**src/rtl/alu_share_arb_if.sv**
```systemverilog
// ---------------------------------------------------------------------------
// alu_share_arb_if
//   Bundles the signals around alu_share_arb: two request channels, two
//   response channels and the link to the shared combinational ALU.
//   slave  : view taken by alu_share_arb
//   master : view taken by the requesters and the shared ALU
// Signals
//   reqN_valid/ready/a/b/op   request channel N (N=0,1)
//   rspN_valid/ready/res/zero response channel N
//   rspN_err                  illegal-opcode flag (only with ALU_OPCHK_EN)
//   alu_a/b/op, alu_res/zero  shared ALU operands and results
// Configuration macro: ALU_OPCHK_EN
// ---------------------------------------------------------------------------
interface alu_share_arb_if;
   logic        req0_valid;
   logic        req0_ready;
   logic [31:0] req0_a;
   logic [31:0] req0_b;
   logic [3:0]  req0_op;
   logic        req1_valid;
   logic        req1_ready;
   logic [31:0] req1_a;
   logic [31:0] req1_b;
   logic [3:0]  req1_op;

   logic        rsp0_valid;
   logic        rsp0_ready;
   logic [31:0] rsp0_res;
   logic        rsp0_zero;
   logic        rsp1_valid;
   logic        rsp1_ready;
   logic [31:0] rsp1_res;
   logic        rsp1_zero;
`ifdef ALU_OPCHK_EN
   logic        rsp0_err;
   logic        rsp1_err;
`endif

   logic [31:0] alu_a;
   logic [31:0] alu_b;
   logic [3:0]  alu_op;
   logic [31:0] alu_res;
   logic        alu_zero;

   modport slave (
      input  req0_valid, req0_a, req0_b, req0_op,
      input  req1_valid, req1_a, req1_b, req1_op,
      output req0_ready, req1_ready,
      output rsp0_valid, rsp0_res, rsp0_zero,
      output rsp1_valid, rsp1_res, rsp1_zero,
      input  rsp0_ready, rsp1_ready,
      output alu_a, alu_b, alu_op,
      input  alu_res, alu_zero
`ifdef ALU_OPCHK_EN
      , output rsp0_err, rsp1_err
`endif
   );

   modport master (
      output req0_valid, req0_a, req0_b, req0_op,
      output req1_valid, req1_a, req1_b, req1_op,
      input  req0_ready, req1_ready,
      input  rsp0_valid, rsp0_res, rsp0_zero,
      input  rsp1_valid, rsp1_res, rsp1_zero,
      output rsp0_ready, rsp1_ready,
      input  alu_a, alu_b, alu_op,
      output alu_res, alu_zero
`ifdef ALU_OPCHK_EN
      , input rsp0_err, rsp1_err
`endif
   );
endinterface

```
**src/rtl/alu_share_arb.sv**
```systemverilog
// ---------------------------------------------------------------------------
// alu_share_arb
//   Shares one combinational 32-bit ALU between two requesters. A round-robin
//   arbiter picks a requester in IDLE, operands are registered and held on the
//   ALU for EXEC_CYCLES cycles, the result/zero are registered and returned to
//   the owner in RESP until it is taken.
// Parameters
//   RR_INIT      requester that wins the first tie after reset (0 or 1)
//   EXEC_CYCLES  cycles the ALU inputs are held before capture (1..4)
// Ports
//   clk    rising-edge clock
//   rst_n  asynchronous active-low reset
//   bus    alu_share_arb_if.slave: request, response and ALU signals
// Configuration macro: ALU_OPCHK_EN
//   Defined  : rspN_err is driven; ops 3,5,8,10,11 bypass the ALU and return
//              res=0, zero=0, err=1.
//   Undefined: every opcode is executed by the ALU.
// ---------------------------------------------------------------------------
module alu_share_arb #(
   parameter int unsigned RR_INIT     = 0,
   parameter int unsigned EXEC_CYCLES = 1
) (
   input logic            clk,
   input logic            rst_n,
   alu_share_arb_if.slave bus
);

   localparam logic [1:0] IDLE = 2'd0;
   localparam logic [1:0] EXEC = 2'd1;
   localparam logic [1:0] RESP = 2'd2;

   localparam logic [1:0] CNT_INIT  = 2'(EXEC_CYCLES - 1);
   localparam logic       PRIO_INIT = 1'(RR_INIT);

   logic [1:0]  state_q, state_d;
   logic        owner_q, owner_d;
   logic        prio_q,  prio_d;
   logic [1:0]  cnt_q,   cnt_d;
   logic [31:0] opa_q,   opa_d;
   logic [31:0] opb_q,   opb_d;
   logic [3:0]  op_q,    op_d;
   logic [31:0] res_q,   res_d;
   logic        zero_q,  zero_d;
`ifdef ALU_OPCHK_EN
   logic        err_q,   err_d;
`endif

   logic        grant;
   logic        in_idle;
   logic        accept;
   logic        own_rsp_ready;
   logic [31:0] sel_a;
   logic [31:0] sel_b;
   logic [3:0]  sel_op;

`ifdef ALU_OPCHK_EN
   function automatic logic op_illegal(input logic [3:0] op);
      case (op)
         4'd3, 4'd5, 4'd8, 4'd10, 4'd11: return 1'b1;
         default:                        return 1'b0;
      endcase
   endfunction
`endif

   // Tie goes to prio_q; otherwise the lone valid requester wins.
   always_comb begin
      if (bus.req0_valid && bus.req1_valid) grant = prio_q;
      else                                  grant = bus.req1_valid;
   end

   // Ready is gated by rst_n so it is low for the whole reset, even with
   // valid requests present while the state register reads IDLE.
   assign in_idle        = rst_n && (state_q == IDLE);
   assign bus.req0_ready = in_idle && bus.req0_valid && !grant;
   assign bus.req1_ready = in_idle && bus.req1_valid &&  grant;
   assign accept         = bus.req0_ready || bus.req1_ready;

   assign sel_a  = grant ? bus.req1_a  : bus.req0_a;
   assign sel_b  = grant ? bus.req1_b  : bus.req0_b;
   assign sel_op = grant ? bus.req1_op : bus.req0_op;

   assign own_rsp_ready = owner_q ? bus.rsp1_ready : bus.rsp0_ready;

   always_comb begin
      state_d = state_q;
      owner_d = owner_q;
      prio_d  = prio_q;
      cnt_d   = cnt_q;
      opa_d   = opa_q;
      opb_d   = opb_q;
      op_d    = op_q;
      res_d   = res_q;
      zero_d  = zero_q;
`ifdef ALU_OPCHK_EN
      err_d   = err_q;
`endif
      case (state_q)
         IDLE: begin
            if (accept) begin
               opa_d   = sel_a;
               opb_d   = sel_b;
               op_d    = sel_op;
               owner_d = grant;
               cnt_d   = CNT_INIT;
               state_d = EXEC;
`ifdef ALU_OPCHK_EN
               err_d = op_illegal(sel_op);
               if (op_illegal(sel_op)) begin
                  res_d   = '0;
                  zero_d  = 1'b0;
                  state_d = RESP;
               end
`endif
            end
         end
         EXEC: begin
            if (cnt_q != 2'd0) begin
               cnt_d = cnt_q - 2'd1;
            end else begin
               res_d   = bus.alu_res;
               zero_d  = bus.alu_zero;
               state_d = RESP;
            end
         end
         RESP: begin
            if (own_rsp_ready) begin
               state_d = IDLE;
               prio_d  = ~owner_q;
            end
         end
         default: state_d = IDLE;
      endcase
   end

   always_ff @(posedge clk or negedge rst_n) begin
      if (!rst_n) begin
         state_q <= IDLE;
         owner_q <= 1'b0;
         prio_q  <= PRIO_INIT;
         cnt_q   <= '0;
         opa_q   <= '0;
         opb_q   <= '0;
         op_q    <= '0;
         res_q   <= '0;
         zero_q  <= 1'b0;
`ifdef ALU_OPCHK_EN
         err_q   <= 1'b0;
`endif
      end else begin
         state_q <= state_d;
         owner_q <= owner_d;
         prio_q  <= prio_d;
         cnt_q   <= cnt_d;
         opa_q   <= opa_d;
         opb_q   <= opb_d;
         op_q    <= op_d;
         res_q   <= res_d;
         zero_q  <= zero_d;
`ifdef ALU_OPCHK_EN
         err_q   <= err_d;
`endif
      end
   end

   // Operand registers feed the ALU directly, so they hold in IDLE and RESP.
   assign bus.alu_a  = opa_q;
   assign bus.alu_b  = opb_q;
   assign bus.alu_op = op_q;

   assign bus.rsp0_valid = (state_q == RESP) && !owner_q;
   assign bus.rsp1_valid = (state_q == RESP) &&  owner_q;
   assign bus.rsp0_res   = res_q;
   assign bus.rsp1_res   = res_q;
   assign bus.rsp0_zero  = zero_q;
   assign bus.rsp1_zero  = zero_q;
`ifdef ALU_OPCHK_EN
   assign bus.rsp0_err   = err_q;
   assign bus.rsp1_err   = err_q;
`endif

endmodule

```
**src/flat_wrapper.sv**
```systemverilog
// flat-port wrapper written by rule: the top's interface ports become plain ports
module alu_share_arb_flat 
#(
   parameter int unsigned RR_INIT     = 0,
   parameter int unsigned EXEC_CYCLES = 1
)
  (clk, rst_n, bus_req0_valid, bus_req0_a, bus_req0_b, bus_req0_op, bus_req1_valid, bus_req1_a, bus_req1_b, bus_req1_op, bus_req0_ready, bus_req1_ready, bus_rsp0_valid, bus_rsp0_res, bus_rsp0_zero, bus_rsp1_valid, bus_rsp1_res, bus_rsp1_zero, bus_rsp0_ready, bus_rsp1_ready, bus_alu_a, bus_alu_b, bus_alu_op, bus_alu_res, bus_alu_zero);
  alu_share_arb_if bus_i ();
  input logic clk;
  input logic rst_n;
  input wire logic [$bits(bus_i.req0_valid)-1:0] bus_req0_valid;
  input wire logic [$bits(bus_i.req0_a)-1:0] bus_req0_a;
  input wire logic [$bits(bus_i.req0_b)-1:0] bus_req0_b;
  input wire logic [$bits(bus_i.req0_op)-1:0] bus_req0_op;
  input wire logic [$bits(bus_i.req1_valid)-1:0] bus_req1_valid;
  input wire logic [$bits(bus_i.req1_a)-1:0] bus_req1_a;
  input wire logic [$bits(bus_i.req1_b)-1:0] bus_req1_b;
  input wire logic [$bits(bus_i.req1_op)-1:0] bus_req1_op;
  output wire logic [$bits(bus_i.req0_ready)-1:0] bus_req0_ready;
  output wire logic [$bits(bus_i.req1_ready)-1:0] bus_req1_ready;
  output wire logic [$bits(bus_i.rsp0_valid)-1:0] bus_rsp0_valid;
  output wire logic [$bits(bus_i.rsp0_res)-1:0] bus_rsp0_res;
  output wire logic [$bits(bus_i.rsp0_zero)-1:0] bus_rsp0_zero;
  output wire logic [$bits(bus_i.rsp1_valid)-1:0] bus_rsp1_valid;
  output wire logic [$bits(bus_i.rsp1_res)-1:0] bus_rsp1_res;
  output wire logic [$bits(bus_i.rsp1_zero)-1:0] bus_rsp1_zero;
  input wire logic [$bits(bus_i.rsp0_ready)-1:0] bus_rsp0_ready;
  input wire logic [$bits(bus_i.rsp1_ready)-1:0] bus_rsp1_ready;
  output wire logic [$bits(bus_i.alu_a)-1:0] bus_alu_a;
  output wire logic [$bits(bus_i.alu_b)-1:0] bus_alu_b;
  output wire logic [$bits(bus_i.alu_op)-1:0] bus_alu_op;
  input wire logic [$bits(bus_i.alu_res)-1:0] bus_alu_res;
  input wire logic [$bits(bus_i.alu_zero)-1:0] bus_alu_zero;
  assign bus_i.req0_valid = bus_req0_valid;
  assign bus_i.req0_a = bus_req0_a;
  assign bus_i.req0_b = bus_req0_b;
  assign bus_i.req0_op = bus_req0_op;
  assign bus_i.req1_valid = bus_req1_valid;
  assign bus_i.req1_a = bus_req1_a;
  assign bus_i.req1_b = bus_req1_b;
  assign bus_i.req1_op = bus_req1_op;
  assign bus_req0_ready = bus_i.req0_ready;
  assign bus_req1_ready = bus_i.req1_ready;
  assign bus_rsp0_valid = bus_i.rsp0_valid;
  assign bus_rsp0_res = bus_i.rsp0_res;
  assign bus_rsp0_zero = bus_i.rsp0_zero;
  assign bus_rsp1_valid = bus_i.rsp1_valid;
  assign bus_rsp1_res = bus_i.rsp1_res;
  assign bus_rsp1_zero = bus_i.rsp1_zero;
  assign bus_i.rsp0_ready = bus_rsp0_ready;
  assign bus_i.rsp1_ready = bus_rsp1_ready;
  assign bus_alu_a = bus_i.alu_a;
  assign bus_alu_b = bus_i.alu_b;
  assign bus_alu_op = bus_i.alu_op;
  assign bus_i.alu_res = bus_alu_res;
  assign bus_i.alu_zero = bus_alu_zero;
  alu_share_arb #(.RR_INIT(RR_INIT), .EXEC_CYCLES(EXEC_CYCLES)) u_core (.clk(clk), .rst_n(rst_n), .bus(bus_i));
endmodule
```
**config.mk**
```make
export PLATFORM = ihp-sg13g2
export DESIGN_NAME = alu_share_arb_flat
export DESIGN_NICKNAME = d
export VERILOG_FILES = /design/src/rtl/alu_share_arb_if.sv /design/src/rtl/alu_share_arb.sv /design/src/flat_wrapper.sv
export SDC_FILE = /design/constraint.sdc
export NUM_CORES = 1
export LEC_CHECK = 0
export BUFFER_PORTS_ARGS = -buffer_cell sg13g2_buf_2
export CAP_MARGIN = 20
export CORE_AREA = 22 22 166 169
export CTS_CLUSTER_DIAMETER = 200
export DETAILED_ROUTE_END_ITERATION = 8
export DIE_AREA = 0 0 188 191
export PLACE_DENSITY = 0.82
export SYNTH_ARGS = -nofsm -noshare
export SYNTH_HDL_FRONTEND = slang
export SYNTH_SLANG_ARGS = --single-unit
```
**constraint.sdc**
```tcl
create_clock -name clk -period 1 [get_ports clk]
set_input_delay 0.15 -clock clk [delete_from_list [all_inputs] [get_ports clk]]
set_output_delay 0.15 -clock clk [all_outputs]
set_load 0.03 [all_outputs]
```
### Word-level counts from Yosys, hierarchy flattened

Cells that the tools add are included.

| storage, ports and cells | value |
|---|---|
| output and inout port bits | 138 |
| register bits | 107 |
| word-level logic and storage cells | 49 |

| cells by class | value |
|---|---|
| muxes and demuxes | 12 |
| eq/ne operators | 6 |
| reductions and logical operators | 19 |
| bitwise logic cells | 2 |
| $add $sub $neg | 1 |

Operators with widths:

| kind | number |
|---|---|
| $mux 32 | 2 |
| $mux 2 | 5 |
| $logic_and 1x1->1 | 8 |
| $ne 2x1->1 const B | 3 |
| $pmux 2 s3 | 1 |
| $reduce_and 2->1 | 3 |
| $reduce_and 3->1 | 2 |
| $mux 4 | 1 |
| $pmux 2 s2 | 1 |
| $reduce_bool 2->1 | 2 |
| $eq 2x1->1 const B | 1 |
| $eq 2x2->1 const B | 1 |
| $logic_not 1->1 | 2 |
| $logic_not 2->1 | 1 |
| $mux 1 | 2 |
| $ne 2x2->1 const B | 1 |
| $not 1->1 | 2 |
| $sub 2x1->2 const B | 1 |
| $logic_or 1x1->1 | 1 |

### Depth between registers and ports, before layout

Gate-level depths: netlist of the first run.

| logic depth | value |
|---|---|
| word-level depth | 7 |
| mapped depth | 8 |

### Worst setup path after synthesis of the first run

No wires, ideal clock.

| timing | value |
|---|---|
| path type | input port to flip-flop |
| start point | input bus_req0_valid |
| end point | register u_core.owner_q |
| path buffers | 3 |
| cell stages on the path | 7 |
| arrival time | 0.828 ns |
| required time | 0.880 ns |
| slack | 0.053 ns |
| cell sequence | buf_8 inv_2 o21ai_1 buf_4 buf_16 nor2_1 nand3b_1 |

| between the ends | value |
|---|---|
| elaborated cells between the ends (all ways) | 8 |
| those cells by class | mux (1); reduce/logical (7) |

RTL lines:

| element | RTL line | text |
|---|---|---|
| from (decl) | flat_wrapper.sv:11 | `input wire logic [$bits(bus_i.req0_valid)-1:0] bus_req0_valid;` |
| $logic_and 1x1->1 | alu_share_arb.sv:67 | `if (bus.req0_valid && bus.req1_valid) grant = prio_q;` |
| $mux 1 | alu_share_arb.sv:67 |  |
| $logic_and 1x1->1 | alu_share_arb.sv:75 | `assign bus.req1_ready = in_idle && bus.req1_valid && grant;` |
| net bus_req1_ready | flat_wrapper.sv:20 | `output wire logic [$bits(bus_i.req1_ready)-1:0] bus_req1_ready;` |
| $logic_or 1x1->1 | alu_share_arb.sv:76 | `assign accept = bus.req0_ready \|\| bus.req1_ready;` |
| $reduce_and 2->1 (no source line) | -- |  |
| to (signal assigned) | alu_share_arb.sv:151 | `owner_q <= owner_d;` |
| to (decl) | alu_share_arb.sv:36 | `logic owner_q, owner_d;` |

The timed path passes the listed nets, and every way through them passes these cells.
A chain may end at the register's enable or synchronous reset.

### Worst setup path after layout of the first run

| timing | value |
|---|---|
| start point | register u_core.state_q[1] |
| end point | output bus_req0_ready |

| between the ends | value |
|---|---|
| word-level cells in the longest chain between the ends | 4 |

RTL lines:

| element | RTL line | text |
|---|---|---|
| from (decl) | alu_share_arb.sv:35 | `logic [1:0] state_q, state_d;` |
| from (signal assigned) | alu_share_arb.sv:150 | `state_q <= state_d;` |
| $logic_not 2->1 | alu_share_arb.sv:73 | `assign in_idle = rst_n && (state_q == IDLE);` |
| $logic_and 1x1->1 | alu_share_arb.sv:73 |  |
| $logic_and 1x1->1 (2 in series) | alu_share_arb.sv:74 | `assign bus.req0_ready = in_idle && bus.req0_valid && !grant;` |
| to (decl) | flat_wrapper.sv:19 | `output wire logic [$bits(bus_i.req0_ready)-1:0] bus_req0_ready;` |

No other way between the ends.

==> qor.txt, run 1 <==
root buf cell - buf_8
Fin Setup TNS - -6.05 ns
FF-to-FF setup slack - -0.19 ns
Max IR drop VDD - 23.5 mV
Crit. Startpoint - u_core.state_q[1]
post-DR wirelength/cell - 31.6 µm
vias in the first global route - 5318
Pwr Density - 1480 nW/µm²
CP Capture Type - primary output
TritonCTS Sinks - 107
post-synthesis cell type count - 24
cts bufs inserted - 17
post-synthesis mux area share - 6.25%
post-route DRC violation count - 0
Clock Path Buffers - 2
Syn Inst Count - 523
Initial DRC Count - 248
# IOs - 313
f_max - 836 MHz
Synth area leaders - dfrbpq_1 55%, nand3b_1 9.2%, a22oi_1 7.7%
# Taps - 0
arrival time worst endpoint - 1.05 ns
Yosys reg bits - 107
crit share post-route - 120%
Simple-Gate Fraction of Synth Area - 11.1%
crit path to - bus_req0_ready
Tot GR Track Use - 10.2%
FF-to-FF Start - u_core.state_q[1]
Final GP Congestion - 0.639
H-Tree Depth - 4
final hold slack - 0.0423 ns
violated checks - fanout limit, setup timing
Clk pwr share - 17.0%
post-synth top area share - 54.7%
Die Area - 35900 µm²
post-DP HPWL - 23100 µm
share of cells above drive strength 1 - 44.7%
combinational power share - 40.1%
crit path max fanout - 2
ant diodes - 0
largest family of logic cells by synthesized area - compound AO/OA/AOI/OAI gates
register area share after synthesis - 54.7%
Die Span X - 188 µm
largest net degree at the start of global routing - 17
Main synth FF type - dfrbpq_1
Max Slew Vio Count - 0
outcome - complete, but fails checks
worst skew pair latency - 0.30 ns
crit path kind - register to primary output
Compound-Gate Fraction of Synth Area - 15.0%
Final nets - 1080
Clock Skews - 0.0147 ns
antenna violations before repair - 0
final WL - 28700 µm
Avg Vias per Cell - 5.66
Filler Cells Inserted - 899
Internal - 14.4 mW
setup violators final - 91
Die Y - 191 µm
Yosys top cell by area - dfrbpq_1
Tmin final - 1.20 ns
Sequential Power Share - 42.9%
Reg2Reg Depth - 12
Initial Util - 46.5%
MaxCap Viol Count - 0
via count - 5138
Rows - 38
grt total ovfl - 0
post-synthesis xor/xnor area fraction - 0%
number of port buffers - 312
Least-Margin Pin Slew - 0.234 ns
Clk pin slew, worst setup/hold paths - 0.03 ns
area grow syn2layout - 50.1%
Pre-antenna DRT Iters - 4
Util after Layout - 69.7%
final worst slack - -0.196 ns
max-fanout violation count - 1
R2R Path End - u_core.state_q[1]
P_leak - 541 nW
CP startpoint kind - register
Antenna Nets Post-Route - 0
Netlist Area Pre-Place - 9580 µm²
total power draw - 21.3 mW
worst slack at placement - -0.213 ns
CTS tree - built
Hold Path Class - input port to register
sw power - 6.87 mW
switching portion of total power - 32.3%
commonest non-fill, non-tap cell in the layout - buf_2
first-pass GRT wire length - 40400 µm
RSZ-0062 raised after global routing - true
Synth Warn # - 1
Hold Violations, Final - 0
core footprint - 20600 µm²
Avg Inst Size Synth - 18.3 µm²
Critical Path RT - 0.85 ns
Worst slew margin - 90.7%
Syn Nets - 698
most frequent cells in the layout - 327 x buf_2, 106 x dfrbpq_1, 75 x o21ai_1, 74 x inv_1, 69 x nand3b_1
cells in the mapped netlist (4+ instances only):
| cell type | n |
|---|---|
| dfrbpq_1 | 107 |
| o21ai_1 | 75 |
| inv_1 | 69 |
| nand3b_1 | 69 |
| a22oi_1 | 68 |
| buf_1 | 39 |
| mux2_1 | 33 |
| buf_2 | 22 |
| buf_4 | 9 |
| buf_8 | 6 |
| nand2_1 | 5 |
| nor2_1 | 4 |
worst min-delay path by stage:
| stage | cells past startpoint | to | startpoint | slack (ns) |
|---|---|---|---|---|
| 2_1_floorplan | 0 | u_core.bus.alu_a[0] | rst_n | 0.25 |
| 3_3_place_gp | 2 | u_core.bus.alu_b[21] | u_core.bus.alu_b[21] | 0.28 |
| 3_5_place_dp | 2 | u_core.bus.alu_b[13] | u_core.bus.alu_b[13] | 0.29 |
| 4_1_cts | 2 | u_core.bus.rsp0_zero | bus_alu_zero | 0.02 |
| 5_1_grt | 2 | u_core.bus.rsp0_res[3] | bus_alu_res[3] | -0.001 |
| 6_report | 2 | u_core.bus.rsp0_zero | bus_alu_zero | 0.04 |
layout make-up:
type	instances	area, µm²	area share [%]
clock buffer	17	749	5.21
multi-input combinational	268	3140	21.8
sequential	107	5240	36.5
timing repair buffer	441	4840	33.6
inverter	70	383	2.66
clock inverter	5	27.2	0.189
routing by layer:
metal / part of all wire, % / GRT usage, % / wire (µm) / up-vias
Metal1: - / - / - / 2630
Metal2: 51 / 24.3 / 14500 / 2392
Metal3: 47 / 17.1 / 13500 / 112
Metal4: 2.1 / 0.139 / 617 / 4
Metal5: 0.077 / 0 / 22 / -
sequential cells by signal, summed over array words and instances, names as in the netlist:
name / cells
u_core.bus.rsp0_res: 32
u_core.bus.alu_b: 32
u_core.bus.alu_a: 32
u_core.bus.alu_op: 4
u_core.prio_q: 1
u_core.state_q: 2
u_core.cnt_q: 2
u_core.owner_q: 1
u_core.bus.rsp0_zero: 1
through the flow:
stage	std cells	instance area (µm²)
2_1_floorplan	523	9580
3_3_place_gp	852	12700
3_5_place_dp	855	12700
4_1_cts	893	14200
5_1_grt	908	14400
6_report	908	14400
power groups by stage:
stage	Combinational (mW)	Clock (mW)	Sequential, mW
after floorplan	3.04	0	10.7
after global placement	7.60	0	9.09
after detailed placement	7.71	0	9.12
after CTS	8.37	3.67	9.11
after global routing	9.03	3.83	9.28
final	8.53	3.63	9.13
logic make-up after synthesis:
kind of cell	count (synthesis)
AND/OR/NAND/NOR	90
flip-flops	107
AO/OA/AOI/OAI	145
buffers and inverters	148
multiplexers	33
critical path, stage by stage (launching register included):
cell and delay, ns:
dfrbpq_1 0.18, buf_2 0.08, nor2_2 0.05, and2_2 0.12, buf_8 0.08, and3_1 0.14
buf_8 0.09
what timing repair did:
item,4_1_cts,5_1_grt
hold buffers,0,0
pin swaps,63,10
hold endpoints to repair,0,0
endpoints found under the setup margin,52,101
setup buffers,17,19
gates resized for setup,69,14
(Power assumes the default switching activity.)
==> run 2, diff against run 1 <==
Settings changed: PLACE_DENSITY 0.82 to default, PLACE_DENSITY_LB_ADDON from default to 0.12.
==> run 2 against run 1 <==
  * The run still ends with fanout limit, setup timing unresolved
  * Via count decreased by 1.3%
  * Non-clock buffer count increased by 4
  * Final cell count increased by 0.44%
  * First-iteration DRC count decreased by 4.8%
  * Sequential power decreased by 0.4%
  * Critical path type unchanged
  * Largest cell class unchanged
==> qor.txt, run 2 (synthesis results as in run 1) <==
Reg2Reg Depth - 9
core footprint - 20600 µm²
area of the multi-input gates - 3130 µm²
MaxCap Viol Count - 0
Clock Path Buffers - 2
# Taps - 0
Hold Path Class - input port to register
Clock Skews - 0.0135 ns
Die Area - 35900 µm²
Area after DPL - 12800 µm²
max-fanout violation count - 1
Hold Crit Depth - 2
Initial DRC Count - 236
most frequent cells in the layout - 331 x buf_2, 105 x dfrbpq_1, 75 x o21ai_1, 74 x inv_1, 69 x nand3b_1
critical-path cell list - buf_1 -> nor2b_2 -> and2_1 -> buf_8
f_max - 936 MHz
slowest CP cell - dfrbpq_2
post-route DRC violation count - 0
first-pass GRT wire length - 40100 µm
CP startpoint kind - register
crit share post-route - 107%
Initial Util - 46.5%
Hold Violations, Final - 0
Max Slew Vio Count - 0
Critical Path RT - 0.85 ns
RSZ-0062 raised after global routing - true
vias in the first global route - 5409
CP Capture Type - primary output
Die Span X - 188 µm
Tot GR Track Use - 10.0%
post-DR wirelength/cell - 30.7 µm
Antenna Nets Post-Route - 0
crit path max fanout - 3
Die Y - 191 µm
register area - 5250 µm²
area grow syn2layout - 49.0%
share of cells above drive strength 1 - 45.2%
Pwr Density - 1460 nW/µm²
Tmin final - 1.07 ns
P_leak - 529 nW
Clk pin slew, worst setup/hold paths - 0.03 ns
Crit. Startpoint - u_core.state_q[1]
CP peak stage delay - 0.19 ns
# IOs - 313
final worst slack - -0.0687 ns
worst hold start - bus_alu_zero
Avg Vias per Cell - 5.56
Pre-antenna DRT Iters - 4
Filler Cells Inserted - 970
largest net degree at the start of global routing - 17
FF-to-FF Start - u_core.state_q[0]
post-DP HPWL - 23200 µm
Max IR drop VDD - 12.8 mV
arrival time worst endpoint - 0.92 ns
Least-Margin Pin Slew - 0.231 ns
TritonCTS Sinks - 107
largest delay contributor family on the critical path - simple AND/OR/NAND/NOR gates
CTS tree - built
Final Cell Area - 14300 µm²
cts bufs inserted - 17
outcome - complete, but fails checks
root buf cell - buf_8
violated checks - fanout limit, setup timing
Fin Setup TNS - -0.182 ns
worst skew pair latency - 0.30 ns
Worst slew margin - 90.8%
antenna violations before repair - 0
setup violators final - 3
commonest non-fill, non-tap cell in the layout - buf_2
H-Tree Depth - 4
crit path kind - register to primary output
grt total ovfl - 0
CP Depth - 4
Rows - 38
via count - 5071
Final nets - 1084
final WL - 28000 µm
Final GP Congestion - 0.636
number of port buffers - 312
worst path bufs/invs - 2
ant diodes - 0
-- run 2: cell types whose count changed in the layout (fill, tap and decap cells not counted), moves of 3 or more --
cell and delta:
buf_2 +4, buf_1 -5, dlygate4sd3_1 +4, buf_4 +9, buf_16 -5, buf_8 -3
-- run 2: what timing repair did --
action / in CTS / in global routing
gates resized for setup: 26 / 39
pin swaps: 7 / 26
setup buffers: 9 / 19
endpoints found under the setup margin: 13 / 112
hold buffers: 0 / 4
endpoints found under the hold margin: 0 / 4
-- run 2: area by class of cell --
class / instances / share of cell area [%]
multi-input cells: 268 / 22.0
clock buffers: 17 / 5.25
repair buffers: 445 / 33.2
inverters: 70 / 2.68
clock inverters: 5 / 0.191
flip-flops and latches: 107 / 36.8
-- run 2: metrics by stage --
stage | util, % | total power, mW | worst slack [ns] | instances | hold slack [ns]
2_1_floorplan | - | 13.8 | 0.0526 | 523 | 0.247
4_1_cts | 66.8 | 20.7 | -0.0896 | 892 | 0.0185
3_5_place_dp | 62.0 | 16.9 | -0.284 | 861 | 0.284
5_1_grt | 69.2 | 21.8 | -0.140 | 912 | 0.000531
6_report | 69.2 | 20.9 | -0.0687 | 912 | 0.0391
3_3_place_gp | 61.9 | 16.8 | -0.0555 | 859 | 0.278
-- run 2: routing by layer --
metal / GRT usage [%] / wire, µm / vias to the layer above
Metal1: - / - / 2641
Metal2: 24.7 / 14600 / 2347
Metal3: 16.4 / 12900 / 83
Metal4: 0.151 / 428 / 0
Metal5: 0 / 0 / -
-- run 2: worst paths after layout --
| path | end | slack [ns] |
|---|---|---|
| worst max-delay path | bus_rsp1_valid | -0.07 |
| worst min-delay path | u_core.bus.rsp0_zero | 0.04 |
| worst max register to register | u_core.prio_q | 0.01 |
| worst min register to register | u_core.bus.alu_b[21] | 0.29 |
| max in group asynchronous | u_core.bus.alu_a[3] | 0.14 |
| min in group asynchronous | u_core.bus.alu_a[13] | 0.28 |
-- run 2: power by group --
group	internal, mW	switching [mW]	total [mW]
combinational	3.42	4.80	8.21
sequential	8.35	0.739	9.09
clock	2.41	1.19	3.60
total	14.2	6.73	20.9
-- run 2: worst register-to-register path, stage by stage, from the launching register on --
cell      delay, ns
dfrbpq_1       0.18
buf_2          0.09
nand2b_2       0.12
buf_1          0.08
buf_1          0.06
buf_1          0.06
buf_1          0.06
buf_1          0.06
o21ai_1        0.09
o21ai_1        0.06
==> run 3, diff against run 2 <==
Settings changed: CELL_PAD_IN_SITES_DETAIL_PLACEMENT from default to 1, CELL_PAD_IN_SITES_GLOBAL_PLACEMENT from default to 2, CORE_AREA 22 22 166 169 to 22 22 205 208, DIE_AREA 0 0 188 191 to 0 0 227 230.
==> run 3 against run 2 <==
  * Combinational power up 3.5%
  * Clock skew down 0.0079 ns
  * Routed wire length grew 14%
  * Sequential share of layout area is 0.30 points lower
  * Non-clock buffer count is 11 lower
  * The run still ends with fanout limit, setup timing unresolved
  * Maximum frequency fell by 0.60%
  * Hold slack worse by 0.0031 ns
==> qor.txt, run 3 (synthesis results as in run 1) <==
outcome - complete, but fails checks
violated checks - fanout limit, setup timing
H-Tree Depth - 4
Avg Vias per Cell - 5.54
Max Slew Vio Count - 0
Fin Setup TNS - -1.06 ns
Die Y - 230 µm
area of the multi-input gates - 3130 µm²
first-pass GRT wire length - 45000 µm
Pwr Density - 1480 nW/µm²
root buf cell - buf_8
Critical Path RT - 0.85 ns
area grow syn2layout - 50.3%
critical-path cell list - buf_1 -> nor2b_1 -> and2_1 -> buf_2
arrival time worst endpoint - 0.93 ns
Max IR drop VDD - 27.0 mV
vias in the first global route - 5638
Tmin final - 1.08 ns
ant diodes - 0
Tot GR Track Use - 7.90%
# Taps - 0
Final nets - 1073
Initial DRC Count - 186
post-DP HPWL - 27000 µm
final WL - 31800 µm
P_leak - 1270 nW
TritonCTS Sinks - 107
CP startpoint kind - register
largest net degree at the start of global routing - 17
post-DR wirelength/cell - 35.3 µm
MaxCap Viol Count - 0
commonest non-fill, non-tap cell in the layout - buf_2
Die Area - 52200 µm²
Final GP Congestion - 0.607
Placed Cells - 862
worst skew pair latency - 0.30 ns
Clock Skews - 0.00566 ns
worst path bufs/invs - 2
Worst slew margin - 90.2%
number of port buffers - 312
max-fanout violation count - 1
slowest CP cell - dfrbpq_2
Initial Util - 28.3%
Hold Path Class - input port to register
largest delay contributor family on the critical path - simple AND/OR/NAND/NOR gates
Pre-antenna DRT Iters - 4
Clk pin slew, worst setup/hold paths - 0.03 ns
post-route DRC violation count - 0
Hold Violations, Final - 0
cts bufs inserted - 17
via count - 4988
setup violators final - 44
crit path kind - register to primary output
register area - 5250 µm²
crit path max fanout - 3
Least-Margin Pin Slew - 0.245 ns
most frequent cells in the layout - 330 x buf_2, 104 x dfrbpq_1, 75 x o21ai_1, 74 x inv_1, 69 x nand3b_1
post-route insts no fill - 901
f_max - 930 MHz
crit share post-route - 108%
Filler Cells Inserted - 2337
RSZ-0062 raised after global routing - true
core footprint - 33900 µm²
antenna violations before repair - 0
grt total ovfl - 0
final worst slack - -0.0751 ns
CP Capture Type - primary output
Rows - 49
# IOs - 313
CTS tree - built
Antenna Nets Post-Route - 0
Clock Path Buffers - 2
CP peak stage delay - 0.19 ns
Die Span X - 227 µm
share of cells above drive strength 1 - 45.8%
-- run 3: cell types whose count changed in the layout (fill, tap and decap cells not counted), sizes merged --
cell	before	now
buf	458	451
dlygate4sd3	4	0
-- run 3: power by group --
part	switching (mW)	total (mW)	internal, mW
sequential	0.757	9.11	8.35
combinational	4.87	8.50	3.63
clock	1.26	3.67	2.41
-- run 3: final timing paths --
| kind | startpoint | to | slack, ns | cells after the start |
|---|---|---|---|---|
| max in group asynchronous | rst_n | u_core.bus.alu_b[31] | 0.16 | 5 |
| setup / recovery | u_core.state_q[0] | bus_rsp1_valid | -0.08 | 4 |
| setup reg to reg | u_core.state_q[0] | u_core.bus.alu_b[20] | -0.06 | 8 |
| min in group asynchronous | rst_n | u_core.bus.alu_b[15] | 0.21 | 2 |
| hold reg to reg | u_core.bus.alu_a[12] | u_core.bus.alu_a[12] | 0.30 | 2 |
| hold / removal | bus_alu_res[11] | u_core.bus.rsp0_res[11] | 0.04 | 2 |
-- run 3: what timing repair did --
item / CTS / global route
hold buffers: 0 / 0
endpoints found under the setup margin: 83 / 91
setup buffers: 5 / 14
gates resized for setup: 40 / 55
pin swaps: 4 / 52
-- run 3: layout make-up --
cell class | instances | area share [%]
inverters | 70 | 2.66
clock inverters | 5 | 0.189
flip-flops and latches | 107 | 36.5
clock buffers | 17 | 5.21
multi-input cells | 268 | 21.7
repair buffers | 434 | 33.8
-- run 3: per-stage QoR --
stage	total power [mW]	utilization, %	hold WS, ns	area, µm²	setup WS, ns
after global routing	22.3	42.5	0.00138	14400	-0.152
final	21.3	42.5	0.0359	14400	-0.0751
after CTS	21.0	40.5	0.00754	13700	-0.100
after global placement	16.9	37.5	0.284	12700	-0.0990
after floorplan	13.8	-	0.247	9580	0.0526
after detailed placement	17.0	37.6	0.282	12700	-0.178
-- run 3: metal layers --
metal   GRT usage, %  part of all wire, %  wire length, µm
Metal2          18.6                   52            16400
Metal3          13.6                   48            15300
Metal4             0                 0.53              170
Metal5             0                    0                0
